This run uses the ASAP7 PDK with modified .lib files. The gates' delay, capacitance and power values were changed, so the results differ from those of the original ASAP7. The other PDK files (.lef, .gds, wire RC) are unchanged.

===== src/rtl/vec_timer_seq_pkg.sv =====
// Shared types, constants and helpers for the vector-duration timer.
package vec_timer_pkg;

   typedef enum logic {
      IDLE = 1'b0,
      RUN  = 1'b1
   } state_t;

   // timer_val code that selects alphanumeric (short-vector) mode
   localparam logic [3:0] ALNUM_CODE_DEF = 4'hF;

   // Opcode bits that must both be set for scale_load to update the scale
   localparam int unsigned SCALE_BIT_HI = 3;
   localparam int unsigned SCALE_BIT_LO = 1;

   // Adder width: wide enough that sel + scale never overflows
   function automatic int unsigned sum_width(input int unsigned scale_w);
      return ((scale_w > 4) ? scale_w : 4) + 1;
   endfunction

   // Saturate the exponent instead of letting it wrap
   function automatic int unsigned exp_clamp(input int unsigned sum, input int unsigned emax);
      return (sum > emax) ? emax : sum;
   endfunction

endpackage


===== src/rtl/vec_timer_seq_if.sv =====
// Instruction, handshake and status bundle between sequencer and vector timer.
interface vec_timer_seq_if #(
   parameter int unsigned COUNT_W = 12,
   parameter int unsigned SCALE_W = 4
);
   logic [3:0]         timer_val;
   logic               dvx_msb;
   logic               dvy_msb;
   logic [SCALE_W-1:0] scale_in;
   logic               scale_load;
   logic               start;
   logic               hold;
   logic               abort;
   logic               busy;
   logic               beam_on;
   logic               done;
   logic               alphanum;
   logic [COUNT_W-1:0] remaining;

   modport master (
      output timer_val, dvx_msb, dvy_msb, scale_in, scale_load, start, hold, abort,
      input  busy, beam_on, done, alphanum, remaining
   );

   modport slave (
      input  timer_val, dvx_msb, dvy_msb, scale_in, scale_load, start, hold, abort,
      output busy, beam_on, done, alphanum, remaining
   );
endinterface


===== src/rtl/vec_timer_len_dec.sv =====
// Combinational exponent decode: selector mux, scale adder and clamp.
module vec_timer_len_dec
   import vec_timer_pkg::*;
#(
   parameter int unsigned COUNT_W    = 12,
   parameter int unsigned SCALE_W    = 4,
   parameter logic [3:0]  ALNUM_CODE = ALNUM_CODE_DEF
) (
   input  logic [3:0]                      timer_val,
   input  logic                            dvx_msb,
   input  logic                            dvy_msb,
   input  logic [SCALE_W-1:0]              scale_reg,
   output logic                            alphanum,
   output logic [sum_width(SCALE_W)-1:0]   exp_e
);

   localparam int unsigned SUM_W = sum_width(SCALE_W);
   localparam int unsigned EMAX  = COUNT_W - 3;

   logic [3:0]       sel;
   logic [SUM_W-1:0] sum;

   // Short vectors derive their length code from the delta MSBs
   always_comb begin
      alphanum = (timer_val == ALNUM_CODE);
      sel      = alphanum ? {1'b0, dvx_msb, ~dvx_msb, dvy_msb} : timer_val;
      sum      = SUM_W'(sel) + SUM_W'(scale_reg);
      exp_e    = SUM_W'(exp_clamp(32'(sum), EMAX));
   end

endmodule


===== src/rtl/vec_timer_seq.sv =====
// Vector-duration timer: start/busy/done handshake with hold and abort.
module vec_timer_seq
   import vec_timer_pkg::*;
#(
   parameter int unsigned COUNT_W    = 12,
   parameter int unsigned SCALE_W    = 4,
   parameter logic [3:0]  ALNUM_CODE = ALNUM_CODE_DEF
) (
   input  logic            clk,
   input  logic            reset_n,
   vec_timer_seq_if.slave  bus
);

   localparam int unsigned E_W = sum_width(SCALE_W);

   state_t             state_q, state_d;
   logic [COUNT_W-1:0] count_q, count_d;
   logic [E_W-1:0]     exp_q, exp_d;
   logic [SCALE_W-1:0] scale_q, scale_d;
   logic               done_q, done_d;
   logic [E_W-1:0]     exp_e;
   logic [COUNT_W-1:0] load_cnt;
   logic [COUNT_W-1:0] max_cnt;

   vec_timer_len_dec #(
      .COUNT_W    (COUNT_W),
      .SCALE_W    (SCALE_W),
      .ALNUM_CODE (ALNUM_CODE)
   ) u_len_dec (
      .timer_val (bus.timer_val),
      .dvx_msb   (bus.dvx_msb),
      .dvy_msb   (bus.dvy_msb),
      .scale_reg (scale_q),
      .alphanum  (bus.alphanum),
      .exp_e     (exp_e)
   );

   // Duration minus one for the new vector and for the vector in flight
   always_comb begin
      load_cnt = (COUNT_W'(1) << (exp_e + E_W'(1))) - COUNT_W'(1);
      max_cnt  = (COUNT_W'(1) << (exp_q + E_W'(1))) - COUNT_W'(1);
   end

   // State, counter, exponent, scale and done registers
   always_ff @(posedge clk or negedge reset_n) begin
      if (!reset_n) begin
         state_q <= IDLE;
         count_q <= '0;
         exp_q   <= '0;
         scale_q <= '0;
         done_q  <= 1'b0;
      end else begin
         state_q <= state_d;
         count_q <= count_d;
         exp_q   <= exp_d;
         scale_q <= scale_d;
         done_q  <= done_d;
      end
   end

   // The running count can never exceed the length latched at start
   always_ff @(posedge clk) begin
      if (reset_n && (state_q == RUN)) begin
         assert (count_q <= max_cnt);
      end
   end

   // Next-state logic: abort beats hold, hold beats completion
   always_comb begin
      state_d = state_q;
      count_d = count_q;
      exp_d   = exp_q;
      scale_d = scale_q;
      done_d  = 1'b0;

      if (bus.scale_load && bus.timer_val[SCALE_BIT_HI] && bus.timer_val[SCALE_BIT_LO]) begin
         scale_d = bus.scale_in;
      end

      case (state_q)
         IDLE: begin
            if (bus.start) begin
               exp_d   = exp_e;
               count_d = load_cnt;
               state_d = RUN;
            end
         end
         RUN: begin
            if (bus.abort) begin
               count_d = '0;
               state_d = IDLE;
            end else if (bus.hold) begin
               count_d = count_q;
            end else if (count_q == '0) begin
               state_d = IDLE;
               done_d  = 1'b1;
            end else begin
               count_d = count_q - COUNT_W'(1);
            end
         end
         default: begin
            state_d = IDLE;
            count_d = '0;
         end
      endcase
   end

   // Status outputs straight from registers
   always_comb begin
      bus.busy      = (state_q == RUN);
      bus.beam_on   = (state_q == RUN);
      bus.done      = done_q;
      bus.remaining = (state_q == RUN) ? count_q : '0;
   end

endmodule


===== src/flat_wrapper.sv =====
// flat-port wrapper written by rule: the top's interface ports become plain ports
module vec_timer_seq_flat import vec_timer_pkg::*;
#(
   parameter int unsigned COUNT_W    = 12,
   parameter int unsigned SCALE_W    = 4,
   parameter logic [3:0]  ALNUM_CODE = ALNUM_CODE_DEF
)
  (clk, reset_n, bus_timer_val, bus_dvx_msb, bus_dvy_msb, bus_scale_in, bus_scale_load, bus_start, bus_hold, bus_abort, bus_busy, bus_beam_on, bus_done, bus_alphanum, bus_remaining);
  vec_timer_seq_if #(.COUNT_W(COUNT_W), .SCALE_W(SCALE_W)) bus_i ();
  input  logic clk;
  input  logic reset_n;
  input wire logic [$bits(bus_i.timer_val)-1:0] bus_timer_val;
  input wire logic [$bits(bus_i.dvx_msb)-1:0] bus_dvx_msb;
  input wire logic [$bits(bus_i.dvy_msb)-1:0] bus_dvy_msb;
  input wire logic [$bits(bus_i.scale_in)-1:0] bus_scale_in;
  input wire logic [$bits(bus_i.scale_load)-1:0] bus_scale_load;
  input wire logic [$bits(bus_i.start)-1:0] bus_start;
  input wire logic [$bits(bus_i.hold)-1:0] bus_hold;
  input wire logic [$bits(bus_i.abort)-1:0] bus_abort;
  output wire logic [$bits(bus_i.busy)-1:0] bus_busy;
  output wire logic [$bits(bus_i.beam_on)-1:0] bus_beam_on;
  output wire logic [$bits(bus_i.done)-1:0] bus_done;
  output wire logic [$bits(bus_i.alphanum)-1:0] bus_alphanum;
  output wire logic [$bits(bus_i.remaining)-1:0] bus_remaining;
  assign bus_i.timer_val = bus_timer_val;
  assign bus_i.dvx_msb = bus_dvx_msb;
  assign bus_i.dvy_msb = bus_dvy_msb;
  assign bus_i.scale_in = bus_scale_in;
  assign bus_i.scale_load = bus_scale_load;
  assign bus_i.start = bus_start;
  assign bus_i.hold = bus_hold;
  assign bus_i.abort = bus_abort;
  assign bus_busy = bus_i.busy;
  assign bus_beam_on = bus_i.beam_on;
  assign bus_done = bus_i.done;
  assign bus_alphanum = bus_i.alphanum;
  assign bus_remaining = bus_i.remaining;
  vec_timer_seq #(.COUNT_W(COUNT_W), .SCALE_W(SCALE_W), .ALNUM_CODE(ALNUM_CODE)) u_core (.clk(clk), .reset_n(reset_n), .bus(bus_i));
endmodule

===== config.mk =====
export PLATFORM = asap7
export DESIGN_NAME = vec_timer_seq_flat
export DESIGN_NICKNAME = d
export VERILOG_FILES = /design/src/rtl/vec_timer_seq_pkg.sv /design/src/rtl/vec_timer_seq_if.sv /design/src/rtl/vec_timer_len_dec.sv /design/src/rtl/vec_timer_seq.sv /design/src/flat_wrapper.sv
export SDC_FILE = /design/constraint.sdc
export NUM_CORES = 1
export LEC_CHECK = 0
export ABC_CLOCK_PERIOD_IN_PS = 220
export BC_NLDM_LIB_FILES = /design/modified/asap7sc7p5t_AO_RVT_FF_nldm_211120.lib /design/modified/asap7sc7p5t_INVBUF_RVT_FF_nldm_220122.lib /design/modified/asap7sc7p5t_OA_RVT_FF_nldm_211120.lib /design/modified/asap7sc7p5t_SIMPLE_RVT_FF_nldm_211120.lib /design/modified/asap7sc7p5t_SEQ_RVT_FF_nldm_220123.lib
export BUFFER_PORTS_ARGS = -buffer_cell BUFx4_ASAP7_75t_R
export CAP_MARGIN = 20
export CORE_MARGIN = 1.5
export CORE_UTILIZATION = 25
export CORNER = BC
export CTS_BUF_LIST = BUFx4_ASAP7_75t_R
export DETAILED_ROUTE_END_ITERATION = 10
export MAX_ROUTING_LAYER = M5
export SLEW_MARGIN = 20
export SYNTH_ARGS = -nofsm -noshare
export SYNTH_HDL_FRONTEND = slang
export SYNTH_SLANG_ARGS = --single-unit

===== constraint.sdc =====
# times in ps, capacitances in fF
create_clock -name clk -period 220 [get_ports clk]
set_input_delay 44 -clock clk [delete_from_list [all_inputs] [get_ports clk]]
set_output_delay 44 -clock clk [all_outputs]
set_load 0.5 [all_outputs]

===== asap7_excerpts/config.mk =====
# From asap7/config.mk (excerpt)
# A value set with ?= is a default, which the design's own settings replace.
export DONT_USE_CELLS          = *x1p*_ASAP7* *xp*_ASAP7*
export DONT_USE_CELLS          += SDF* ICG*
export IO_PLACER_H             ?= M4
export IO_PLACER_V             ?= M5
export PLACE_DENSITY ?= 0.60
export MIN_ROUTING_LAYER       ?= M2
export MIN_CLK_ROUTING_LAYER   ?= M4
export MAX_ROUTING_LAYER       ?= M7

===== asap7_excerpts/tech.lef =====
# From asap7/lef/asap7_tech_1x_201209.lef (excerpt)
LAYER M1
  TYPE ROUTING ;
  DIRECTION VERTICAL ;
  PITCH 0.036 ;
  WIDTH 0.018 ;
END M1
LAYER M2
  TYPE ROUTING ;
  DIRECTION HORIZONTAL ;
  WIDTH 0.018 ;
  PITCH 0.045 0.036 ;
END M2
LAYER M3
  TYPE ROUTING ;
  DIRECTION VERTICAL ;
  PITCH 0.036 ;
  WIDTH 0.018 ;
END M3
LAYER M4
  TYPE ROUTING ;
  DIRECTION HORIZONTAL ;
  PITCH 0.048 ;
  WIDTH 0.024 ;
END M4
LAYER M5
  TYPE ROUTING ;
  DIRECTION VERTICAL ;
  PITCH 0.048 ;
  WIDTH 0.024 ;
END M5
LAYER M6
  TYPE ROUTING ;
  DIRECTION HORIZONTAL ;
  PITCH 0.064 ;
  WIDTH 0.032 ;
END M6
LAYER M7
  TYPE ROUTING ;
  DIRECTION VERTICAL ;
  PITCH 0.064 ;
  WIDTH 0.032 ;
  TYPE ROUTING ;
  DIRECTION VERTICAL ;
END M7
# From asap7/lef/asap7sc7p5t_28_R_1x_220121a.lef (excerpt)
SITE asap7sc7p5t
  CLASS CORE ;
  SIZE 0.054 BY 0.270 ;
END asap7sc7p5t

===== asap7_excerpts/setRC.tcl =====
# From asap7/setRC.tcl (excerpt)
# kohm/um and fF/um, for estimates until the routed wires are extracted.
set_layer_rc -layer M2 -resistance 4.62311E-02 -capacitance 1.84542E-01
set_layer_rc -layer M3 -resistance 3.63251E-02 -capacitance 1.53955E-01
set_layer_rc -layer M4 -resistance 2.03083E-02 -capacitance 1.89434E-01
set_layer_rc -layer M5 -resistance 1.93005E-02 -capacitance 1.71593E-01
set_layer_rc -layer M6 -resistance 1.18619E-02 -capacitance 1.76146E-01
set_layer_rc -layer M7 -resistance 1.25311E-02 -capacitance 1.47030E-01
set_wire_rc -signal -resistance 3.23151E-02 -capacitance 1.73323E-01
set_wire_rc -clock -resistance 5.13971E-02 -capacitance 1.44549E-01

===== asap7_excerpts/modified/cells.lib =====
/* modified .lib: these are not the original PDK's values */
/* An excerpt, not the whole library; the values are the modified ones that the flow read. Cells:
   for some kinds of gate, the type with the most instances after synthesis of the first run. It
   also covers part of the worst setup path after layout of the first run. Delay tables are given
   for some arcs of that path, cut to the rows and columns near its slews and loads. Of an arc's
   conditions, only those that set its delay on the path are kept. Further tables are examples, with
   their first few index points only. All files have the units and conditions of the first. Other
   cells, attributes and tables are omitted. */
/* /design/modified/asap7sc7p5t_AO_RVT_FF_nldm_211120.lib (modified) */
library (asap7sc7p5t_AO_RVT_FF_nldm_211120) {
  delay_model : table_lookup;
  capacitive_load_unit (1,ff);
  leakage_power_unit : "1pW";
  time_unit : "1ps";
  voltage_unit : "1V";
  nom_voltage : 0.77;
  lu_table_template (delay_template_7x7_x1) {
    variable_1 : input_net_transition;
    variable_2 : total_output_net_capacitance;
  }
  cell (AO21x1_ASAP7_75t_R) {
    area : 0.08748;
    leakage_power () {
      value : 35.2665;
    }
    pin (Y) {
      direction : output;
      function : "(A1 * A2) + (B)";
      max_capacitance : 46.08;
    }
    pin (A1) {
      direction : input;
      capacitance : 0.589008;
    }
    pin (A2) {
      direction : input;
      capacitance : 0.602464;
    }
    pin (B) {
      direction : input;
      capacitance : 0.60274;
    }
  }
  cell (AO32x1_ASAP7_75t_R) {
    area : 0.11664;
    pin (Y) {
      direction : output;
      function : "(A1 * A2 * A3) + (B1 * B2)";
      max_capacitance : 46.08;
      timing () {
        related_pin : "A3";
        timing_sense : positive_unate;
        timing_type : combinational;
        when : "(A1 * A2 * !B1 * !B2)";
        cell_rise (delay_template_7x7_x1) {
          index_1 ("10, 20, 40");
          index_2 ("0.72, 1.44");
          values ( \
            "13.9132, 15.886", \
            "14.8776, 16.8481", \
            "16.3851, 18.3624" \
          );
        }
      }
    }
    pin (A1) {
      direction : input;
      capacitance : 0.528136;
    }
    pin (A2) {
      direction : input;
      capacitance : 0.44625;
    }
    pin (A3) {
      direction : input;
      capacitance : 0.491576;
    }
    pin (B1) {
      direction : input;
      capacitance : 0.461614;
    }
    pin (B2) {
      direction : input;
      capacitance : 0.420935;
    }
  }
}
/* /design/modified/asap7sc7p5t_INVBUF_RVT_FF_nldm_220122.lib (modified) */
library (asap7sc7p5t_INVBUF_RVT_FF_nldm_211120) {
  lu_table_template (delay_template_7x7_x1) {
    variable_1 : input_net_transition;
    variable_2 : total_output_net_capacitance;
  }
  cell (BUFx2_ASAP7_75t_R) {
    area : 0.0729;
    leakage_power () {
      value : 40.0102;
    }
    pin (Y) {
      direction : output;
      function : "A";
      max_capacitance : 92.16;
    }
    pin (A) {
      direction : input;
      capacitance : 0.513567;
    }
  }
  cell (BUFx4_ASAP7_75t_R) {
    area : 0.10206;
    pin (Y) {
      direction : output;
      function : "A";
      max_capacitance : 184.32;
      timing () {
        related_pin : "A";
        timing_sense : positive_unate;
        timing_type : combinational;
        cell_rise (delay_template_7x7_x1) {
          index_1 ("5, 10, 20");
          index_2 ("2.88, 5.76");
          values ( \
            "11.6622, 13.3959", \
            "12.6704, 14.4457", \
            "14.6961, 16.4154" \
          );
        }
      }
    }
    pin (A) {
      direction : input;
      capacitance : 0.51795;
    }
  }
  cell (INVx1_ASAP7_75t_R) {
    area : 0.04374;
    leakage_power () {
      value : 23.8098;
    }
    pin (Y) {
      direction : output;
      function : "!A";
      max_capacitance : 46.08;
      timing () {
        related_pin : "A";
        timing_sense : negative_unate;
        timing_type : combinational;
        cell_fall (delay_template_7x7_x1) {
          index_1 ("10, 20, 40, 80");
          index_2 ("0.72, 1.44, 2.88");
          values ( \
            "5.37849, 7.22241, 10.3464", \
            "6.77167, 9.24578, 13.0666", \
            "8.50943, 11.8452, 17.0118", \
            "10.5616, 15.0377, 21.8591" \
          );
        }
      }
    }
    pin (A) {
      direction : input;
      capacitance : 0.499113;
    }
  }
}
/* /design/modified/asap7sc7p5t_OA_RVT_FF_nldm_211120.lib (modified) */
library (asap7sc7p5t_OA_RVT_FF_nldm_211120) {
  lu_table_template (delay_template_7x7_x1) {
    variable_1 : input_net_transition;
    variable_2 : total_output_net_capacitance;
  }
  power_lut_template (power_template_7x7_x1) {
    variable_1 : input_transition_time;
    variable_2 : total_output_net_capacitance;
  }
  cell (OA21x2_ASAP7_75t_R) {
    area : 0.10206;
    leakage_power () {
      value : 88.7947;
    }
    pin (Y) {
      direction : output;
      function : "(A1 * B) + (A2 * B)";
      max_capacitance : 92.16;
      internal_power () {
        related_pin : "B";
        when : "(!A1 * A2)";
        rise_power (power_template_7x7_x1) {
          index_1 ("5, 10, 20");
          index_2 ("1.44, 2.88");
          values ( \
            "0.161403, 0.168872", \
            "0.157017, 0.163991", \
            "0.153482, 0.158472" \
          );
        }
      }
    }
    pin (A1) {
      direction : input;
      capacitance : 0.43285;
    }
    pin (A2) {
      direction : input;
      capacitance : 0.453943;
    }
    pin (B) {
      direction : input;
      capacitance : 0.445425;
    }
  }
  cell (OA31x2_ASAP7_75t_R) {
    area : 0.2187;
    pin (Y) {
      direction : output;
      function : "(A1 * B1) + (A2 * B1) + (A3 * B1)";
      max_capacitance : 92.16;
      timing () {
        related_pin : "B1";
        timing_sense : positive_unate;
        timing_type : combinational;
        when : "(A1 * A2 * !A3)";
        cell_fall (delay_template_7x7_x1) {
          index_1 ("5, 10, 20");
          index_2 ("1.44, 2.88, 5.76");
          values ( \
            "10.9915, 12.5522, 15.0699", \
            "11.9955, 13.5563, 16.0746", \
            "13.9335, 15.4846, 18.0037" \
          );
        }
      }
    }
    pin (A1) {
      direction : input;
      capacitance : 0.683801;
    }
    pin (A2) {
      direction : input;
      capacitance : 0.686816;
    }
    pin (A3) {
      direction : input;
      capacitance : 0.811083;
    }
    pin (B1) {
      direction : input;
      capacitance : 0.389315;
    }
  }
}
/* /design/modified/asap7sc7p5t_SIMPLE_RVT_FF_nldm_211120.lib (modified) */
library (asap7sc7p5t_SIMPLE_RVT_FF_nldm_250407) {
  lu_table_template (delay_template_7x7) {
    variable_1 : input_net_transition;
    variable_2 : total_output_net_capacitance;
  }
  power_lut_template (power_template_7x7) {
    variable_1 : input_transition_time;
    variable_2 : total_output_net_capacitance;
  }
  cell (AND3x1_ASAP7_75t_R) {
    area : 0.08748;
    cell_leakage_power : 30.9515;
    leakage_power () {
      value : 30.9515;
    }
    pin (Y) {
      direction : output;
      function : "(A * B * C)";
      max_capacitance : 46.08;
    }
    pin (A) {
      direction : input;
      capacitance : 0.659855;
    }
    pin (B) {
      direction : input;
      capacitance : 0.618571;
    }
    pin (C) {
      direction : input;
      capacitance : 0.651871;
    }
  }
  cell (AND4x1_ASAP7_75t_R) {
    area : 0.10206;
    pin (Y) {
      direction : output;
      function : "(A * B * C * D)";
      max_capacitance : 46.08;
      timing () {
        related_pin : "C";
        timing_sense : positive_unate;
        timing_type : combinational;
        cell_rise (delay_template_7x7) {
          index_1 ("5, 10, 20");
          index_2 ("1.44, 2.88");
          values ( \
            "18.0854, 21.7179", \
            "18.651, 22.2761", \
            "19.7229, 23.3453" \
          );
        }
      }
    }
    pin (A) {
      direction : input;
      capacitance : 0.664166;
    }
    pin (B) {
      direction : input;
      capacitance : 0.619998;
    }
    pin (C) {
      direction : input;
      capacitance : 0.618232;
    }
    pin (D) {
      direction : input;
      capacitance : 0.636357;
    }
  }
  cell (FAx1_ASAP7_75t_R) {
    area : 0.20412;
    cell_leakage_power : 91.6209;
    leakage_power () {
      value : 91.6209;
    }
    pin (CON) {
      direction : output;
      function : "(!A * !B) + (!A * !CI) + (!B * !CI)";
      max_capacitance : 46.08;
    }
    pin (SN) {
      direction : output;
      function : "(A * B * !CI) + (A * !B * CI) + (!A * B * CI) + (!A * !B * !CI)";
      max_capacitance : 46.08;
      timing () {
        related_pin : "CI";
        timing_sense : positive_unate;
        timing_type : combinational;
        when : "(A * !B)";
        cell_rise (delay_template_7x7) {
          index_1 ("5, 10");
          index_2 ("0.72, 1.44");
          values ( \
            "22.263, 30.0306", \
            "23.4799, 31.301" \
          );
        }
      }
    }
    pin (A) {
      direction : input;
      capacitance : 1.34856;
    }
    pin (B) {
      direction : input;
      capacitance : 1.47971;
    }
    pin (CI) {
      direction : input;
      capacitance : 1.08985;
    }
  }
  cell (NAND2x1_ASAP7_75t_R) {
    area : 0.08748;
    cell_leakage_power : 37.9719;
    leakage_power () {
      value : 37.9719;
    }
    pin (Y) {
      direction : output;
      function : "(!A) + (!B)";
      max_capacitance : 46.08;
    }
    pin (A) {
      direction : input;
      capacitance : 0.755286;
    }
    pin (B) {
      direction : input;
      capacitance : 0.756385;
    }
  }
  cell (NAND3x1_ASAP7_75t_R) {
    area : 0.16038;
    pin (Y) {
      direction : output;
      function : "(!A) + (!B) + (!C)";
      max_capacitance : 46.08;
      timing () {
        related_pin : "C";
        timing_sense : negative_unate;
        timing_type : combinational;
        cell_rise (delay_template_7x7) {
          index_1 ("5, 10");
          index_2 ("0.72, 1.44, 2.88");
          values ( \
            "7.40037, 8.79254, 11.494", \
            "8.50143, 9.89978, 12.6168" \
          );
        }
      }
    }
    pin (A) {
      direction : input;
      capacitance : 0.994476;
    }
    pin (B) {
      direction : input;
      capacitance : 0.967372;
    }
    pin (C) {
      direction : input;
      capacitance : 0.933387;
    }
  }
  cell (NOR2x1_ASAP7_75t_R) {
    area : 0.08748;
    cell_leakage_power : 39.9094;
    leakage_power () {
      value : 39.9094;
    }
    pin (Y) {
      direction : output;
      function : "(!A * !B)";
      max_capacitance : 46.08;
      timing () {
        related_pin : "B";
        timing_sense : negative_unate;
        timing_type : combinational;
        cell_fall (delay_template_7x7) {
          index_1 ("10, 20, 40");
          index_2 ("1.44, 2.88");
          values ( \
            "6.35062, 8.80544", \
            "7.99855, 10.9272", \
            "10.1618, 14.0052" \
          );
        }
      }
      internal_power () {
        related_pin : "B";
        rise_power (power_template_7x7) {
          index_1 ("5, 10");
          index_2 ("0.72, 1.44, 2.88");
          values ( \
            "0.402116, 0.411409, 0.418883", \
            "0.391784, 0.399491, 0.409647" \
          );
        }
      }
    }
    pin (A) {
      direction : input;
      capacitance : 0.806186;
    }
    pin (B) {
      direction : input;
      capacitance : 0.817101;
    }
  }
  cell (OR3x1_ASAP7_75t_R) {
    area : 0.08748;
    cell_leakage_power : 42.956;
    leakage_power () {
      value : 42.956;
    }
    pin (Y) {
      direction : output;
      function : "(A) + (B) + (C)";
      max_capacitance : 46.08;
      timing () {
        related_pin : "A";
        timing_sense : positive_unate;
        timing_type : combinational;
        cell_rise (delay_template_7x7) {
          index_1 ("5, 10, 20");
          index_2 ("0.72, 1.44");
          values ( \
            "9.88567, 11.9454", \
            "11.2783, 13.3406", \
            "13.1805, 15.2725" \
          );
        }
      }
    }
    pin (A) {
      direction : input;
      capacitance : 0.542567;
    }
    pin (B) {
      direction : input;
      capacitance : 0.508945;
    }
    pin (C) {
      direction : input;
      capacitance : 0.536402;
    }
  }
  cell (TIEHIx1_ASAP7_75t_R) {
    area : 0.04374;
    cell_leakage_power : 0.389181;
    leakage_power () {
      value : 0.389181;
    }
    pin (H) {
      direction : output;
      function : "1";
    }
  }
  cell (XNOR2x2_ASAP7_75t_R) {
    area : 0.16038;
    cell_leakage_power : 86.4444;
    leakage_power () {
      value : 86.4444;
    }
    pin (Y) {
      direction : output;
      function : "(A * B) + (!A * !B)";
      max_capacitance : 92.16;
      timing () {
        related_pin : "A";
        timing_sense : non_unate;
        timing_type : combinational;
        cell_rise (delay_template_7x7) {
          index_1 ("5, 10, 20");
          index_2 ("1.44, 2.88, 5.76");
          values ( \
            "19.6985, 21.8526, 25.7198", \
            "20.7962, 22.9553, 26.8187", \
            "22.7173, 24.8737, 28.747" \
          );
        }
      }
    }
    pin (A) {
      direction : input;
      capacitance : 0.909082;
    }
    pin (B) {
      direction : input;
      capacitance : 0.852046;
    }
  }
}
/* /design/modified/asap7sc7p5t_SEQ_RVT_FF_nldm_220123.lib (modified) */
library (asap7sc7p5t_SEQ_RVT_FF_nldm_220123) {
  lu_table_template (delay_template_7x7) {
    variable_1 : input_net_transition;
    variable_2 : total_output_net_capacitance;
  }
  power_lut_template (passive_power_template_7x1) {
    variable_1 : input_transition_time;
  }
  cell (DFFASRHQNx1_ASAP7_75t_R) {
    area : 0.37908;
    leakage_power () {
      value : 154.444;
    }
    pin (QN) {
      direction : output;
      function : "IQN";
      max_capacitance : 46.08;
      timing () {
        related_pin : "CLK";
        timing_sense : non_unate;
        timing_type : rising_edge;
        cell_rise (delay_template_7x7) {
          index_1 ("5, 10");
          index_2 ("0.72, 1.44, 2.88");
          values ( \
            "27.3385, 29.9521, 34.266", \
            "28.4597, 31.0807, 35.3967" \
          );
        }
      }
    }
    pin (CLK) {
      direction : input;
      capacitance : 0.483026;
      internal_power () {
        when : "(!D * !RESETN * !SETN * !QN)";
        rise_power (passive_power_template_7x1) {
          index_1 ("5, 10, 20");
          values ( \
            "0.35457, 0.34944, 0.34447" \
          );
        }
      }
    }
    pin (D) {
      direction : input;
      capacitance : 0.598492;
    }
    pin (RESETN) {
      direction : input;
      capacitance : 0.770793;
    }
    pin (SETN) {
      direction : input;
      capacitance : 1.11788;
    }
    ff (IQN,IQNN) {
      clear : "!SETN";
      clocked_on : "CLK";
      next_state : "!D";
      preset : "!RESETN";
    }
  }
}

Results with the modified .lib:
# ---- Use of the excerpt's cells after synthesis of the first run
# cell count total_area_um2
set synth_cell_usage {}
lappend synth_cell_usage {INVx1 19 0.831}
lappend synth_cell_usage {DFFASRHQNx1 18 6.823}
lappend synth_cell_usage {NOR2x1 18 1.575}
lappend synth_cell_usage {OA21x2 17 1.735}
lappend synth_cell_usage {AO21x1 14 1.225}
lappend synth_cell_usage {AND3x1 9 0.787}
lappend synth_cell_usage {NAND2x1 8 0.700}
lappend synth_cell_usage {XNOR2x2 5 0.802}
lappend synth_cell_usage {AO32x1 4 0.467}
lappend synth_cell_usage {OR3x1 4 0.350}
lappend synth_cell_usage {BUFx2 4 0.292}
lappend synth_cell_usage {OA31x2 3 0.656}
lappend synth_cell_usage {FAx1 1 0.204}
lappend synth_cell_usage {NAND3x1 1 0.160}
lappend synth_cell_usage {AND4x1 1 0.102}
lappend synth_cell_usage {TIEHIx1 1 0.044}
lappend synth_cell_usage {{other types (15)} 36 5.205}
lappend synth_cell_usage {total 163 21.957}

# ---- Cell delays on the worst setup path of the routed design of the first run
# Loads are pin plus wire capacitance. Wire resistance can move a delay away from a plain table lookup.
dict set report layout_path_start {
  kind {input to register}
  input_arrival_ps 44.0
}
# cell pins edge_in_out input_wire_delay_ps in_slew_ps fanout output_load_fF arc_delay_ps
set layout_path_arcs {}
lappend layout_path_arcs {BUFx4 A->Y rise->rise 0.0 0.1 6 4.61 11.4}
lappend layout_path_arcs {AND4x1 C->Y rise->rise 0.6 8.7 3 1.95 19.7}
lappend layout_path_arcs {NOR2x1 B->Y rise->fall 0.1 13.4 3 2.47 8.7}
lappend layout_path_arcs {INVx1 A->Y fall->rise 0.1 12.2 1 1.20 7.8}
lappend layout_path_arcs {FAx1 CI->SN rise->rise 0.1 9.7 2 1.37 30.4}
lappend layout_path_arcs {INVx1 A->Y rise->fall 0.1 32.4 1 0.50 6.9}
lappend layout_path_arcs {OA31x2 B1->Y fall->fall 0.0 8.4 1 0.47 10.6}
lappend layout_path_arcs {OA211x2 B->Y fall->fall 0.1 4.1 2 1.96 15.2}
lappend layout_path_arcs {NAND3x1 C->Y fall->rise 0.2 7.4 2 1.42 9.3}
lappend layout_path_arcs {AO32x1 A3->Y rise->rise 0.1 12.3 1 0.75 14.2}
lappend layout_path_arcs {AO21x1 A2->Y rise->rise 0.1 8.1 1 0.69 10.3}
dict set report layout_capture {
  arrival_time_ps 190.0
  required_time_ps 234.0
  setup_slack_ps 44.0
}

Results with the modified .lib:
==> results.md, run 1 <==
- The antenna diode count is 0.
- In this run, the number of DRC markers left after iteration 0 of detailed routing was 29.
- The final count of pins violating max slew is 0.
- The clock power share is 15.4%.
- The final antenna-violating net count is 0.
- In this run the critical register-to-register path is launched from u_core.scale_q[0]$_DFFE_PN0P_.
- Of the total power, combinational logic draws 42.3%.
- The run finished with clean final reports.
- The post-cts gate resize count is 0.
- The kind of cell with the highest combined delay along the critical path is compound AO/OA/AOI/OAI gates.
- Internal power comes to 291 µW.
- Dividing the final minimum period by the clock period gives 80.0%.
- Leaving out fill and tap cells, the most frequent cells in the layout are 34 x BUFx4_ASAP7_75t_R, 19 x INVx1_ASAP7_75t_R, 18 x NOR2x1_ASAP7_75t_R, 18 x DFFASRHQNx1_ASAP7_75t_R, 18 x TIEHIx1_ASAP7_75t_R.
- In this run the deepest clock path goes through 2 buffers.
- For this run, the leading register cell type out of synthesis is DFFASRHQNx1_ASAP7_75t_R.
- The M4 routed wirelength is 38 µm.
- In this run the tool buffered the top-level ports with 31 buffer cells.
- The area growth from synthesis to layout is 25.2%.
- The sequential group share of total power is 42.3%.
- The area taken by flip-flops and latches is 6.82 µm².
- The cell with the most instances on the worst path is INVx1_ASAP7_75t_R.
- Global routing used 4.58% of the available tracks.
- The quantity of hold-fixing buffers added after cts is 0.
- Setup violations remaining at the end of the flow were counted as 0.
- The floorplan row count is 34.
- The die is 12.4 µm wide.
- The wire length of the first global-routing pass is 695 µm.
- The maximum number of pins on one net before global-route repair is 19.
- The weighted congestion at the end of routability-driven global placement is 0.555.
- IR analysis of the VDD net gives a maximum drop of 0.00412 V.
- After filler insertion, the fill cell instance count of the layout stands at 446.
- The number of global-route vias before repair is 1496.
- The routed design could run at a clock period as short as 176 ps.
- The switching part of the total power is 37.3%.
- The setup clock skew after layout is 1.80 ps.
- The final layout net count is 227.
- The simple-gate share of the synthesized area is 22.6%.
- The clock transition at the register clock pins on the worst setup and hold paths after CTS is 12 ps.
- The clock root buffer master is BUFx4_ASAP7_75t_R.
- The H-tree level count is 1.
- Counting flops and latches in the post-synthesis netlist gives 18.
- The final route contains 1605 vias.
- The mapped netlist covers 22.0 µm².
- Power spread over the standard cell area amounts to 16900 nW/µm².
- The total leakage power is 8.24 nW.
- The slack of the worst reg-to-reg path is 47 ps.
- After routing, the total negative slack on setup checks comes to 0 ps.
- In this run, distinct cell masters in the synthesized netlist total 31.
- The critical path is of the input port to flip-flop type.
- The M2 wire length is 188 µm.
- The design draws 464 µW.
- The post-route netlist has 38.8% of its cells at a drive strength greater than 1.
- The clock reaches the later pin of the worst-skew pair after 25 ps.
- The data arrival time of the critical path is 190 ps.
- The number of synthesis warnings is 1.
- Timing would allow up to 5.68 GHz.
- The total buffers and inverters traversed by the critical path is 3.
- In this run the mean area of a mapped cell was 0.135 µm².
- Walking the worst path, the cells encountered are BUFx4, AND4x1, NOR2x1, INVx1, FAx1, INVx1, OA31x2, OA211x2, NAND3x1, AO32x1, AO21x1.
- The parity-gate share of the synthesized area counting xor and xnor cells is 5.11%.
- Hold is met by 18.7 ps.
- The slew at the pin with the worst max-slew slack is 65.6 ps.
- In the routed layout, each cell is associated on average with a via count of 5.79.
- The post-CTS repair timing setup buffer count is 0.
- The final wirelength is 446 µm.
- At the placement stage, the worst setup path has a slack of 19.8 ps.
- Dividing the detail-routed wire length by the instance count gives 1.61 µm.
- Counting cells, the worst reg-to-reg path comes to 9.
- After synthesis, the largest family of logic cells by area is compound AO/OA/AOI/OAI gates.
- The number of placed I/O pins is 32.
- Setup repair after global routing left no endpoint under its margin.
- In this run the tightest slew margin relative to its limit is 79.5%.
- The effective utilization at floorplan is 25.6%.
- In this design, the stage delay of the slowest critical-path cell is 30 ps.
- The cell count after synthesis is 163.
- After layout, the worst setup slack is 44.0 ps.
- The pre-antenna-repair detailed-routing pass consisted of 2 iterations.
- The number of design rule violations left after detail routing is 0.
- The clock drives 18 sinks.
- The cell type of the slowest stage on the worst timing path is FAx1_ASAP7_75t_R.
- Global routing finished with a remaining overflow of 0.
- Summing the areas of all fa, ha and maj instances in the mapped netlist gives 0.930% of the synthesized area.
- Leaving out fill and tap cells, the most frequent cell in the layout is BUFx4_ASAP7_75t_R.
- For this run, the register share of the synthesized area comes to 31.1%.
- Once detailed placement completed, the half-perimeter wirelength came to 352 µm.
- After detailed routing, the M3 layer carries 212 µm of wire.
- At the worst endpoint, the required time is 234 ps.
- The maximum fanout along the worst path is 6.
- The top routing layer in use is M5.
- STA classifies the critical path startpoint as an input port.
- The switching component of the power is 173 µW.
- The clock tree from TritonCTS is done.
- The fraction of the mapped netlist area in compound gates is 31.9%.
- Measured along the y axis, the die boundary spans 12.4 µm.
- The area of the core is 85.8 µm².
- The worst hold path belongs to the class input port to async pin.
- Counting flops with an async set or reset pin after synthesis yields a share of 100%.
- The reg-to-reg endpoint is u_core.count_q[1]$_DFFE_PN0P_.
- The number of buffers inserted during clock tree synthesis is 3.
- The area of the multi-input gates is 13.3 µm².
- The final core utilization is 32.0%.
- The floorplan step defined a die boundary enclosing 153 µm².
- The hold violation total from the final report is 0.
- The category of the worst setup path capture point is a flip-flop.
- Across the run, the number of max-cap violations was 0.
## flip-flops by register name (all words and copies together) (netlist names)
| name | flops |
|---|---|
| u_core.scale_q | 4 |
| u_core.bus.beam_on | 1 |
| u_core.bus.done | 1 |
| u_core.count_q | 12 |
## cell families (layout without fill, tap and decap cells)
kind of cell | after synthesis | after routing
XOR/XNOR | 7 | 7
adder cells (fa/ha/maj) | 1 | 1
other | 1 | 18
AO/OA/AOI/OAI | 58 | 58
buffers and inverters | 28 | 57
AND/OR/NAND/NOR | 50 | 50
flip-flops | 18 | 18
## area by class of cell
cell class              instances  share of cell area [%]
multi-input cells             116                    48.4
well taps                      68                    7.21
flip-flops and latches         18                    24.8
repair buffers                 33                    12.1
inverters                      20                    3.24
tie cells                      18                    2.86
clock inverters                 1                   0.212
clock buffers                   3                    1.11
## metal layers
metal	track usage, %	vias up
M1	-	635
M3	6.87	75
M4	1.49	10
M2	8.19	885
M5	0.566	0
M6	-	0
M7	-	-
## worst max-delay path by stage
stage / start / to / slack (ps) / cells after the start
floorplan: bus_dvx_msb / u_core.count_q[9]$_DFFE_PN0P_ / 20 / 10
global placement: bus_timer_val[0] / u_core.count_q[9]$_DFFE_PN0P_ / 21 / 11
detailed placement: bus_timer_val[0] / u_core.count_q[9]$_DFFE_PN0P_ / 20 / 11
CTS: bus_timer_val[0] / u_core.count_q[9]$_DFFE_PN0P_ / 45 / 11
global route: bus_timer_val[0] / u_core.count_q[9]$_DFFE_PN0P_ / 38 / 11
finish: bus_timer_val[0] / u_core.count_q[9]$_DFFE_PN0P_ / 44 / 11
## through the flow
step	area (µm²)	std cells
6_report	27.5	277
5_1_grt	27.5	277
4_1_cts	27.5	277
3_5_place_dp	27.1	273
3_3_place_gp	27.1	273
2_1_floorplan	22.7	180
## power groups by stage
stage / clock network, mW / registers, mW / logic (mW)
2_1_floorplan: 0 / 0.182 / 0.166
3_3_place_gp: 0 / 0.199 / 0.197
3_5_place_dp: 0 / 0.199 / 0.198
4_1_cts: 0.0736 / 0.197 / 0.198
5_1_grt: 0.0769 / 0.199 / 0.207
6_report: 0.0712 / 0.196 / 0.196
## worst reg2reg max path: cells and delay by family (launching register included)
family / cells / stage delay, ps
XOR/XNOR: 2 / 47
flip-flops: 1 / 34
AO/OA/AOI/OAI: 3 / 26
AND/OR/NAND/NOR: 2 / 21
buffers and inverters: 1 / 18
adder cells (fa/ha/maj): 1 / 15
## cell usage after synthesis, types with 2 or more instances
cell | instances | area share, %
NOR2x1_ASAP7_75t_R | 18 | 7.2
OR3x1_ASAP7_75t_R | 4 | 1.6
AO31x2_ASAP7_75t_R | 4 | 4.2
AND5x2_ASAP7_75t_R | 2 | 2.7
INVx1_ASAP7_75t_R | 19 | 3.8
NAND2x1_ASAP7_75t_R | 8 | 3.2
BUFx6f_ASAP7_75t_R | 3 | 2.0
OA31x2_ASAP7_75t_R | 3 | 3.0
OA211x2_ASAP7_75t_R | 3 | 1.6
OAI21x1_ASAP7_75t_R | 5 | 2.7
AO21x1_ASAP7_75t_R | 14 | 5.6
XNOR2x2_ASAP7_75t_R | 5 | 3.7
DFFASRHQNx1_ASAP7_75t_R | 18 | 31
AOI22x1_ASAP7_75t_R | 3 | 2.0
AND2x2_ASAP7_75t_R | 4 | 1.6
BUFx2_ASAP7_75t_R | 4 | 1.3
AO32x1_ASAP7_75t_R | 4 | 2.1
AND3x1_ASAP7_75t_R | 9 | 3.6
XOR2x2_ASAP7_75t_R | 2 | 1.5
OA21x2_ASAP7_75t_R | 17 | 7.9
AOI21x1_ASAP7_75t_R | 4 | 2.1
(Power assumes the default switching activity.)
==> run 2: changes to the inputs <==
--- a/config.mk
+++ b/config.mk
@@ -5,7 +5,7 @@
 export SDC_FILE = /design/constraint.sdc
 export NUM_CORES = 1
 export LEC_CHECK = 0
-export ABC_CLOCK_PERIOD_IN_PS = 220
+export ABC_CLOCK_PERIOD_IN_PS = 170
 export BC_NLDM_LIB_FILES = /design/modified/asap7sc7p5t_AO_RVT_FF_nldm_211120.lib /design/modified/asap7sc7p5t_INVBUF_RVT_FF_nldm_220122.lib /design/modified/asap7sc7p5t_OA_RVT_FF_nldm_211120.lib /design/modified/asap7sc7p5t_SIMPLE_RVT_FF_nldm_211120.lib /design/modified/asap7sc7p5t_SEQ_RVT_FF_nldm_220123.lib
 export BUFFER_PORTS_ARGS = -buffer_cell BUFx4_ASAP7_75t_R
 export CAP_MARGIN = 20
==> constraint.sdc (replaced) <==
# times in ps, capacitances in fF
create_clock -name clk -period 170 [get_ports clk]
set_input_delay 34 -clock clk [delete_from_list [all_inputs] [get_ports clk]]
set_output_delay 34 -clock clk [all_outputs]
set_load 0.5 [all_outputs]
Results with the modified .lib:
==> run 2 against run 1 <==
- power up 38%
- utilization up 1.9 points
- sequential power increased by 18%
- combinational power increased by 60%
- setup slack worse by 33 ps
- sequential share of layout area shrank 1.4 points
==> results.md, run 2 (synthesis gave the netlist of run 1 again) <==
- The run finished with clean final reports.
- The shortest clock period the worst path allows after layout is 159 ps.
- The worst setup margin is 11.0 ps (-33.0 ps).
- The weighted congestion at the end of routability-driven global placement came to 0.542 (-2.3%).
- The instance area after placement came to 28.7 µm² (+5.9%).
- The design area was 29.1 µm² (+5.8%).
- The total overflow reported by the global router is 0 (unchanged).
- After layout, the worst path uses 93.5% of the clock period.
- The slew at the pin with the worst max-slew slack was 34.3 ps (-31.4 ps).
- The die area came to 153 µm² (unchanged).
- The sort of element at the start of the critical path is an input port.
- The critical setup path kind is input port to flip-flop.
- The total routing resource utilization after global routing is 4.85% (+0.27 points).
- The reg-to-reg endpoint is u_core.count_q[9]$_DFFE_PN0P_.
- The data arrival time of the critical path is 173 ps (-17 ps).
- The category of the worst setup path capture point is a flip-flop.
- The number of maximum-capacitance violations was 0 (unchanged).
- The delay of the slowest cell on the worst path came to 22 ps (-8 ps).
- The post-placement setup slack is -13.9 ps (-33.7 ps).
- The maximum fanout along the worst path is 4 (-2).
- Setup repair after global routing left no endpoint under its margin.
- The ratio of routed vias to standard cells is 5.68 (-1.9%).
- The wire length of the first global-routing pass is 741 µm (+6.6%).
- The tightest slew margin relative to the limit is 89.3% (+9.8 points).
- The routed wirelength normalized by instance count is 1.55 µm (-4.0%).
- The post-cts gate resize count came to 0 (unchanged).
- The antenna diode count came to 0 (unchanged).
- The power density of the placed cells was 22000 nW/µm² (+30%).
- The total buffers and inverters traversed by the critical path is 3 (unchanged).
- The ratio of cells with drive above 1 in the final layout was 44.1% (+5.3 points).
- The signal on the critical path passes through BUFx4, AND4x1, NOR2x1, INVx2, FAx1, XNOR2x2, XNOR2x2, INVx1, NAND3x1, AO32x1, AO21x1.
- The largest buffer count on any clock path came to 2 (unchanged).
- The flip-flop count of the largest register, all copies and words added came to 12 (unchanged).
- The slack of the worst reg-to-reg path is 12 ps (-34 ps).
- The setup clock skew after layout is 1.44 ps (-0.354 ps).
- The worst voltage drop across the vdd grid is 0.00440 V (+6.9%).
- In this design, the largest share of critical-path delay is due to XOR/XNOR gates.
- The hold violation total from the final report came to 0 (unchanged).
- The length in cells of the worst reg-to-reg path came to 9 (unchanged).
- The clock transition at the register clock pins on the worst setup and hold paths after CTS is 11 ps (about the same).
- The number of DRC violations after detailed-routing iteration 0 is 52 (+79%).
- The number of global-route vias before repair was 1643 (+9.8%).
- The logic depth of the worst setup path including buffers was 11 (unchanged).
- The total leakage power came to 8.85 nW (+7.4%).
- The top cell types in the final layout, fill and taps aside, are 34 x BUFx4_ASAP7_75t_R, 20 x BUFx3_ASAP7_75t_R.
- The largest registers in the layout are u_core.count_q (12), u_core.scale_q (4).
- Timing would allow up to 6.29 GHz.
- The number of placed I/O pins is 32 (unchanged).
- The effective utilization at floorplan is 25.6% (unchanged).
- The first-pass detailed-route iteration total is 2 (unchanged).
- The final core utilization is 33.9% (+1.9 points).
- The final wirelength is 456 µm (+2.2%).
- The cell type of the slowest stage on the worst timing path is XNOR2x2_ASAP7_75t_R.
- The die width is 12.4 µm (unchanged).
- The fill cell instance count of the final layout is 446 (unchanged).
- The reg-to-reg startpoint is u_core.scale_q[0]$_DFFE_PN0P_.
- TritonCTS built the clock tree.
- The post-CTS repair timing setup buffer count is 0 (unchanged).
- The clock sink count is 18 (unchanged).
- The maximum number of pins on one net before global-route repair was 19 (unchanged).
- The largest register by flop count is u_core.count_q.
- The final number of setup-violating endpoints is 0 (unchanged).
- Leaving out fill and tap cells, the most frequent cell in the layout is BUFx4_ASAP7_75t_R.
- The area added between synthesis and finish is 32.4%.
- The quantity of hold-fixing buffers added after cts is 0 (unchanged).
- The vertical die dimension is 12.4 µm (unchanged).
- The critical path data required time is 184 ps (-50 ps).
- The clock latency reported for the late side of the worst-skew pair is 25 ps (about the same).
- The HPWL reported at the end of detailed placement was 374 µm (+6.3%).
- The number of buffers inserted during clock tree synthesis was 3 (unchanged).
- The final count of pins violating max slew is 0 (unchanged).
- The cell with the most instances on the worst path is XNOR2x2_ASAP7_75t_R.
- The final layout net count is 245 (+7.9%).
- The floorplan row count is 34 (unchanged).
- The area of the core is 85.8 µm² (unchanged).
- The final antenna-violating net count came to 0 (unchanged).
- The worst hold path class is input port to async pin.
- The H-tree level count is 1 (unchanged).
- The number of vias in the routed layout was 1677 (+4.5%).
- The tree is rooted in a BUFx4_ASAP7_75t_R.
- The number of design rule violations left after detail routing came to 0 (unchanged).
- The number of buffers inserted by port buffering is 31 (unchanged).
-- run 2: layout make-up --
class                   instances  area (µm²)  area share [%]
multi-input cells             116        13.3            45.7
flip-flops and latches         18        6.82            23.5
repair buffers                 51        4.91            16.9
well taps                      68        1.98            6.82
inverters                      20       0.904            3.11
tie cells                      18       0.787            2.71
clock buffers                   3       0.306            1.05
clock inverters                 1      0.0583           0.201
-- run 2: metal layers --
metal	GRT usage [%]	wire (µm)	part of all wire (%)	vias up
M3	7.66	229	50	61
M7	-	0	0	-
M5	0.647	9	2.0	0
M1	-	-	-	670
M4	1.44	33	7.2	10
M6	-	0	0	0
M2	8.31	183	40	936
-- run 2: through the flow --
step | instances | TNS [ps] | power (mW) | hold WS, ps
after floorplan | 180 | -24.8 | 0.450 | 21.5
final | 295 | 0 | 0.640 | 8.90
after global routing | 295 | 0 | 0.666 | 8.47
after global placement | 291 | -59.7 | 0.550 | 30.1
after detailed placement | 291 | -68.2 | 0.552 | 29.9
after CTS | 295 | 0 | 0.644 | 9.04
-- run 2: worst max-delay path by stage --
stage / startpoint / end / slack (ps)
floorplan: bus_timer_val[3] / u_core.count_q[9]$_DFFE_PN0P_ / -16
global placement: bus_timer_val[2] / u_core.count_q[9]$_DFFE_PN0P_ / -13
detailed placement: bus_timer_val[0] / u_core.count_q[9]$_DFFE_PN0P_ / -14
CTS: bus_timer_val[0] / u_core.count_q[9]$_DFFE_PN0P_ / 11
global route: bus_timer_val[0] / u_core.count_q[9]$_DFFE_PN0P_ / 7
finish: bus_timer_val[3] / u_core.count_q[9]$_DFFE_PN0P_ / 11
-- run 2: power breakdown --
part	total [mW]	leakage (nW)	internal (mW)	switching [mW]
registers	0.232	1.71	0.193	0.0384
logic	0.314	7.01	0.173	0.141
clock network	0.0944	0.129	0.0404	0.0540
total	0.640	8.85	0.407	0.233
==> run 3: changes to the inputs <==
--- a/config.mk
+++ b/config.mk
@@ -5,6 +5,7 @@
 export SDC_FILE = /design/constraint.sdc
 export NUM_CORES = 1
 export LEC_CHECK = 0
+export ABC_AREA = 1
 export ABC_CLOCK_PERIOD_IN_PS = 170
 export BC_NLDM_LIB_FILES = /design/modified/asap7sc7p5t_AO_RVT_FF_nldm_211120.lib /design/modified/asap7sc7p5t_INVBUF_RVT_FF_nldm_220122.lib /design/modified/asap7sc7p5t_OA_RVT_FF_nldm_211120.lib /design/modified/asap7sc7p5t_SIMPLE_RVT_FF_nldm_211120.lib /design/modified/asap7sc7p5t_SEQ_RVT_FF_nldm_220123.lib
 export BUFFER_PORTS_ARGS = -buffer_cell BUFx4_ASAP7_75t_R
@@ -14,7 +15,9 @@
 export CORNER = BC
 export CTS_BUF_LIST = BUFx4_ASAP7_75t_R
 export DETAILED_ROUTE_END_ITERATION = 10
+export HOLD_SLACK_MARGIN = 12.0
 export MAX_ROUTING_LAYER = M5
+export SETUP_SLACK_MARGIN = 40.0
 export SLEW_MARGIN = 20
 export SYNTH_ARGS = -nofsm -noshare
 export SYNTH_HDL_FRONTEND = slang
Results with the modified .lib:
==> run 3 against run 2 <==
- fmax up 11%
- die area grew 13%
- global-route usage barely moved
- final cell count increased by 26%
- largest cell class unchanged
==> results.md, run 3 <==
- The run finished with clean final reports.
- Traced cell by cell, the critical path runs through NOR2x2, INVx3, FAx1, INVx1, NOR2x1, INVx2, OAI21x1, NAND3x1, OAI21x1, INVx2, OAI21x1, NAND2x1.
- By instance count, the cell type seen most on the critical path is OAI21x1_ASAP7_75t_R.
- The flip-flop count of the largest register, all copies and words added was 12 (unchanged).
- The number of placed I/O pins is 32 (unchanged).
- The setup clock skew after layout came to 1.72 ps (+0.275 ps).
- Setup repair after global routing could not meet its margin everywhere.
- The total buffers and inverters traversed by the critical path is 4 (+1).
- The ratio of routed vias to standard cells was 5.11 (-10%).
- The highest clock rate was 6.97 GHz (+11%).
- The clock transition at the register clock pins on the worst setup and hold paths after CTS came to 12 ps (about the same).
- The number of maximum-capacitance violations is 0 (unchanged).
- The shortest clock period the worst path allows after layout is 143 ps (-15.6 ps).
- In this run the clock root is driven by a BUFx4_ASAP7_75t_R.
- The floorplan row count was 37 (+8.8%).
- The HPWL reported at the end of detailed placement was 386 µm (+3.3%).
- The hold violation total from the final report is 0 (unchanged).
- The number of buffers inserted by port buffering was 31 (unchanged).
- The dominant register cell in the synthesized netlist is DFFASRHQNx1_ASAP7_75t_R.
- The final count of pins violating max slew is 0 (unchanged).
- The power density of the placed cells is 21300 nW/µm² (-3.4%).
- The routed wirelength normalized by instance count is 1.39 µm (-10%).
- The antenna diode count is 0 (unchanged).
- The total routing resource utilization after global routing came to 4.83% (-0.025 points).
- The dominant cell by count in the synthesized netlist is NAND2x1_ASAP7_75t_R.
- The M2 usage was 8.19% (-0.12 points).
- The clock latency reported for the late side of the worst-skew pair is 25 ps (about the same).
- The H-tree level count came to 1 (unchanged).
- The die width is 13.2 µm (+6.4%).
- The fill cell instance count of the final layout is 506 (+13%).
- The worst hold path class is input port to async pin.
- The number of vias in the routed layout came to 1897 (+13%).
- The worst setup path is captured at a flip-flop.
- The adder-cell area share of the yosys netlist is 0.790% (-0.14 points).
- The delay of the slowest cell on the worst path is 35 ps (+13 ps).
- The effective utilization at floorplan is 25.5% (-0.11 points).
- The critical path data required time is 185 ps (about the same).
- The slew at the pin with the worst max-slew slack came to 37.1 ps (+2.80 ps).
- The weighted congestion at the end of routability-driven global placement came to 0.530 (-2.2%).
- The final-layout worst hold slack is 15.1 ps (+6.16 ps).
- The final number of setup-violating endpoints came to 0 (unchanged).
- The worst setup margin was 26.6 ps (+15.6 ps).
- The data arrival time of the critical path is 159 ps (-15 ps).
- The ratio of cells with drive above 1 in the final layout is 47.8% (+3.8 points).
- The number of buffers inserted during clock tree synthesis was 3 (unchanged).
- The vertical die dimension is 13.2 µm (+6.4%).
- Among all stages on the critical path, the largest delay is contributed by DFFASRHQNx1_ASAP7_75t_R.
- The post-placement setup slack is -1.21 ps (+12.7 ps).
- The peak-usage layer in the global routing report is M2.
- After synthesis, the largest family of logic cells by area is simple AND/OR/NAND/NOR gates.
- The number of design rule violations left after detail routing is 0 (unchanged).
- The number of distinct library cell variants in the gate-level netlist after synthesis is 29 (-6.5%).
- The area added between synthesis and finish is 42.2%.
- The critical setup path kind is flip-flop to flip-flop.
- The clock sink count was 18 (unchanged).
- The largest register by flop count is u_core.count_q.
- The final layout net count is 315 (+29%).
- The area fraction of the dominant cell type after synthesis is 26.4% (-4.7 points).
- By area the synthesized netlist is led by DFFASRHQNx1_ASAP7_75t_R 26%, OAI21x1_ASAP7_75t_R 14%, NAND2x1_ASAP7_75t_R 10%, NOR2x1_ASAP7_75t_R 6.8%, INVx1_ASAP7_75t_R 5.1%.
- The die area is 173 µm² (+13%).
- The post-synthesis sequential element count was 18 (unchanged).
- The area of the multi-input gates was 16.6 µm² (+25%).
- The top cell types in the final layout, fill and taps aside, are 39 x BUFx3_ASAP7_75t_R, 30 x OAI21x1_ASAP7_75t_R, 29 x NAND2x1_ASAP7_75t_R.
- The final wirelength came to 514 µm (+13%).
- The M2 wire length was 201 µm (+9.8%).
- The synthesized design spends more area on one cell type than any other, namely DFFASRHQNx1_ASAP7_75t_R.
- By count the netlist is led by 31 x NAND2x1_ASAP7_75t_R, 30 x INVx1_ASAP7_75t_R, 30 x OAI21x1_ASAP7_75t_R.
- The fraction of the mapped netlist area in compound gates came to 24.9% (-7.0 points).
- The per-instance average area after synthesis is 0.126 µm² (-6.4%).
- The maximum number of pins on one net before global-route repair is 19 (unchanged).
- The number of synthesis warnings is 1 (unchanged).
- The sort of element at the start of the critical path is a flip-flop.
- The parity-gate share of the synthesized area counting xor and xnor cells is 1.86% (-3.3 points).
- The first-pass detailed-route iteration total is 2 (unchanged).
- The maximum fanout along the worst path is 2 (-2).
- The final antenna-violating net count is 0 (unchanged).
- The largest buffer count on any clock path is 2 (unchanged).
- The share of async-settable or async-resettable flops after synthesis is 100% (unchanged).
- The cell family contributing the most delay on the critical path is flip-flops.
- The total leakage power was 12.7 nW (+44%).
- The total overflow reported by the global router is 0 (unchanged).
- The simple-gate share of the synthesized area came to 34.3% (+12 points).
- TritonCTS built the clock tree.
- The wire length on M3 is 255 µm (+11%).
- The number of global-route vias before repair is 1957 (+19%).
- The worst voltage drop across the vdd grid came to 0.00431 V (-2.1%).
- The global-route track usage on M3 came to 7.41% (-0.24 points).
- The most common cell after layout, fill and taps aside is BUFx3_ASAP7_75t_R.
- The tightest slew margin relative to the limit is 88.4% (-0.88 points).
- The area of the mapped netlist is 25.9 µm² (+18%).
- The largest registers in the layout are u_core.count_q (12), u_core.scale_q (4).
- The area of the core is 101 µm² (+18%).
- The final total power was 782 µW (+22%).
- The share of the clock period used by the worst path after layout is 84.3% (-9.2 points).
- The M4 routed wirelength is 39 µm (+18%).
- The register area share after synthesis is 26.4% (-4.7 points).
- The area taken by flip-flops and latches is 6.82 µm² (unchanged).
- The number of DRC violations after detailed-routing iteration 0 is 17 (-67%).
- The M4 track demand over resource in global routing is 1.33% (-0.11 points).
- The cell count after synthesis is 205 (+26%).
- The wire length of the first global-routing pass is 869 µm (+17%).
==> run 3: cell count changes after synthesis, moves of 4 or more <==
cell	delta
NAND2x2_ASAP7_75t_R	+8
OAI21x1_ASAP7_75t_R	+25
NAND2x1_ASAP7_75t_R	+23
INVx1_ASAP7_75t_R	+11
XNOR2x2_ASAP7_75t_R	-5
OR3x1_ASAP7_75t_R	-4
AO31x2_ASAP7_75t_R	-4
AO32x1_ASAP7_75t_R	-4
OA21x2_ASAP7_75t_R	-9
AND3x1_ASAP7_75t_R	-6
NOR2x2_ASAP7_75t_R	+7
AO21x1_ASAP7_75t_R	-6
INVx2_ASAP7_75t_R	+9
NAND3x2_ASAP7_75t_R	+4
==> run 3: through the flow <==
step                instances  utilization (%)  setup TNS (ps)  instance area [µm²]
finish                    371             36.3               0                 36.8
global route              371             36.3               0                 36.8
CTS                       363             34.7               0                 35.2
detailed placement        333             32.0           -1.21                 32.4
global placement          333             32.0               0                 32.4
floorplan                 222                -               0                 26.7
==> run 3: path summary, 6_finish.rpt <==
check / endpoint / slack (ps) / cells after the start / start
setup / recovery: u_core.count_q[5]$_DFFE_PN0P_ / 27 / 12 / u_core.scale_q[0]$_DFFE_PN0P_
hold / removal: u_core.count_q[5]$_DFFE_PN0P_ / 15 / 2 / reset_n
setup reg to reg: u_core.count_q[5]$_DFFE_PN0P_ / 27 / 12 / u_core.scale_q[0]$_DFFE_PN0P_
hold reg to reg: u_core.scale_q[3]$_DFFE_PN0P_ / 28 / 1 / u_core.scale_q[3]$_DFFE_PN0P_
max in group asynchronous: u_core.scale_q[1]$_DFFE_PN0P_ / 142 / 2 / reset_n
min in group clk: u_core.scale_q[0]$_DFFE_PN0P_ / 18 / 3 / bus_scale_in[0]
==> run 3: cell families (layout without fill, tap and decap cells) <==
family	after synthesis	count (layout)
fa+ha+maj	1	1
simple gates	78	78
flops	18	18
compound gates	57	57
xor+xnor	3	3
buf+inv	47	122
other cells	1	18
==> run 3: where the power goes <==
part,internal (mW),total [mW],switching [mW]
Sequential,0.197,0.248,0.0511
Combinational,0.221,0.441,0.219
Clock,0.0404,0.0935,0.0531
Total,0.458,0.782,0.324
==> run 3: cell type report <==
class	count	share of cell area (%)
multi-input cells	139	45.1
repair buffers	76	20.5
flip-flops and latches	18	18.6
inverters	42	6.82
well taps	74	5.87
tie cells	18	2.14
clock buffers	3	0.833
clock inverters	1	0.159
==> run 3: routing by layer <==
layer  share of wire, %  vias to the layer above
M7                    0                        -
M6                    0                        0
M5                  3.3                        0
M4                  7.6                       20
M3                   50                       67
M2                   39                     1015
M1                    -                      795
==> run 3: timing repair <==
action / in CTS / in global routing
hold endpoints to repair: 11 / 0
resized for setup: 9 / 22
hold buffers: 1 / 0
setup endpoints to repair: 22 / 23
cloned: 2 / 0
setup buffers: 23 / 8
pin swaps: 8 / 7
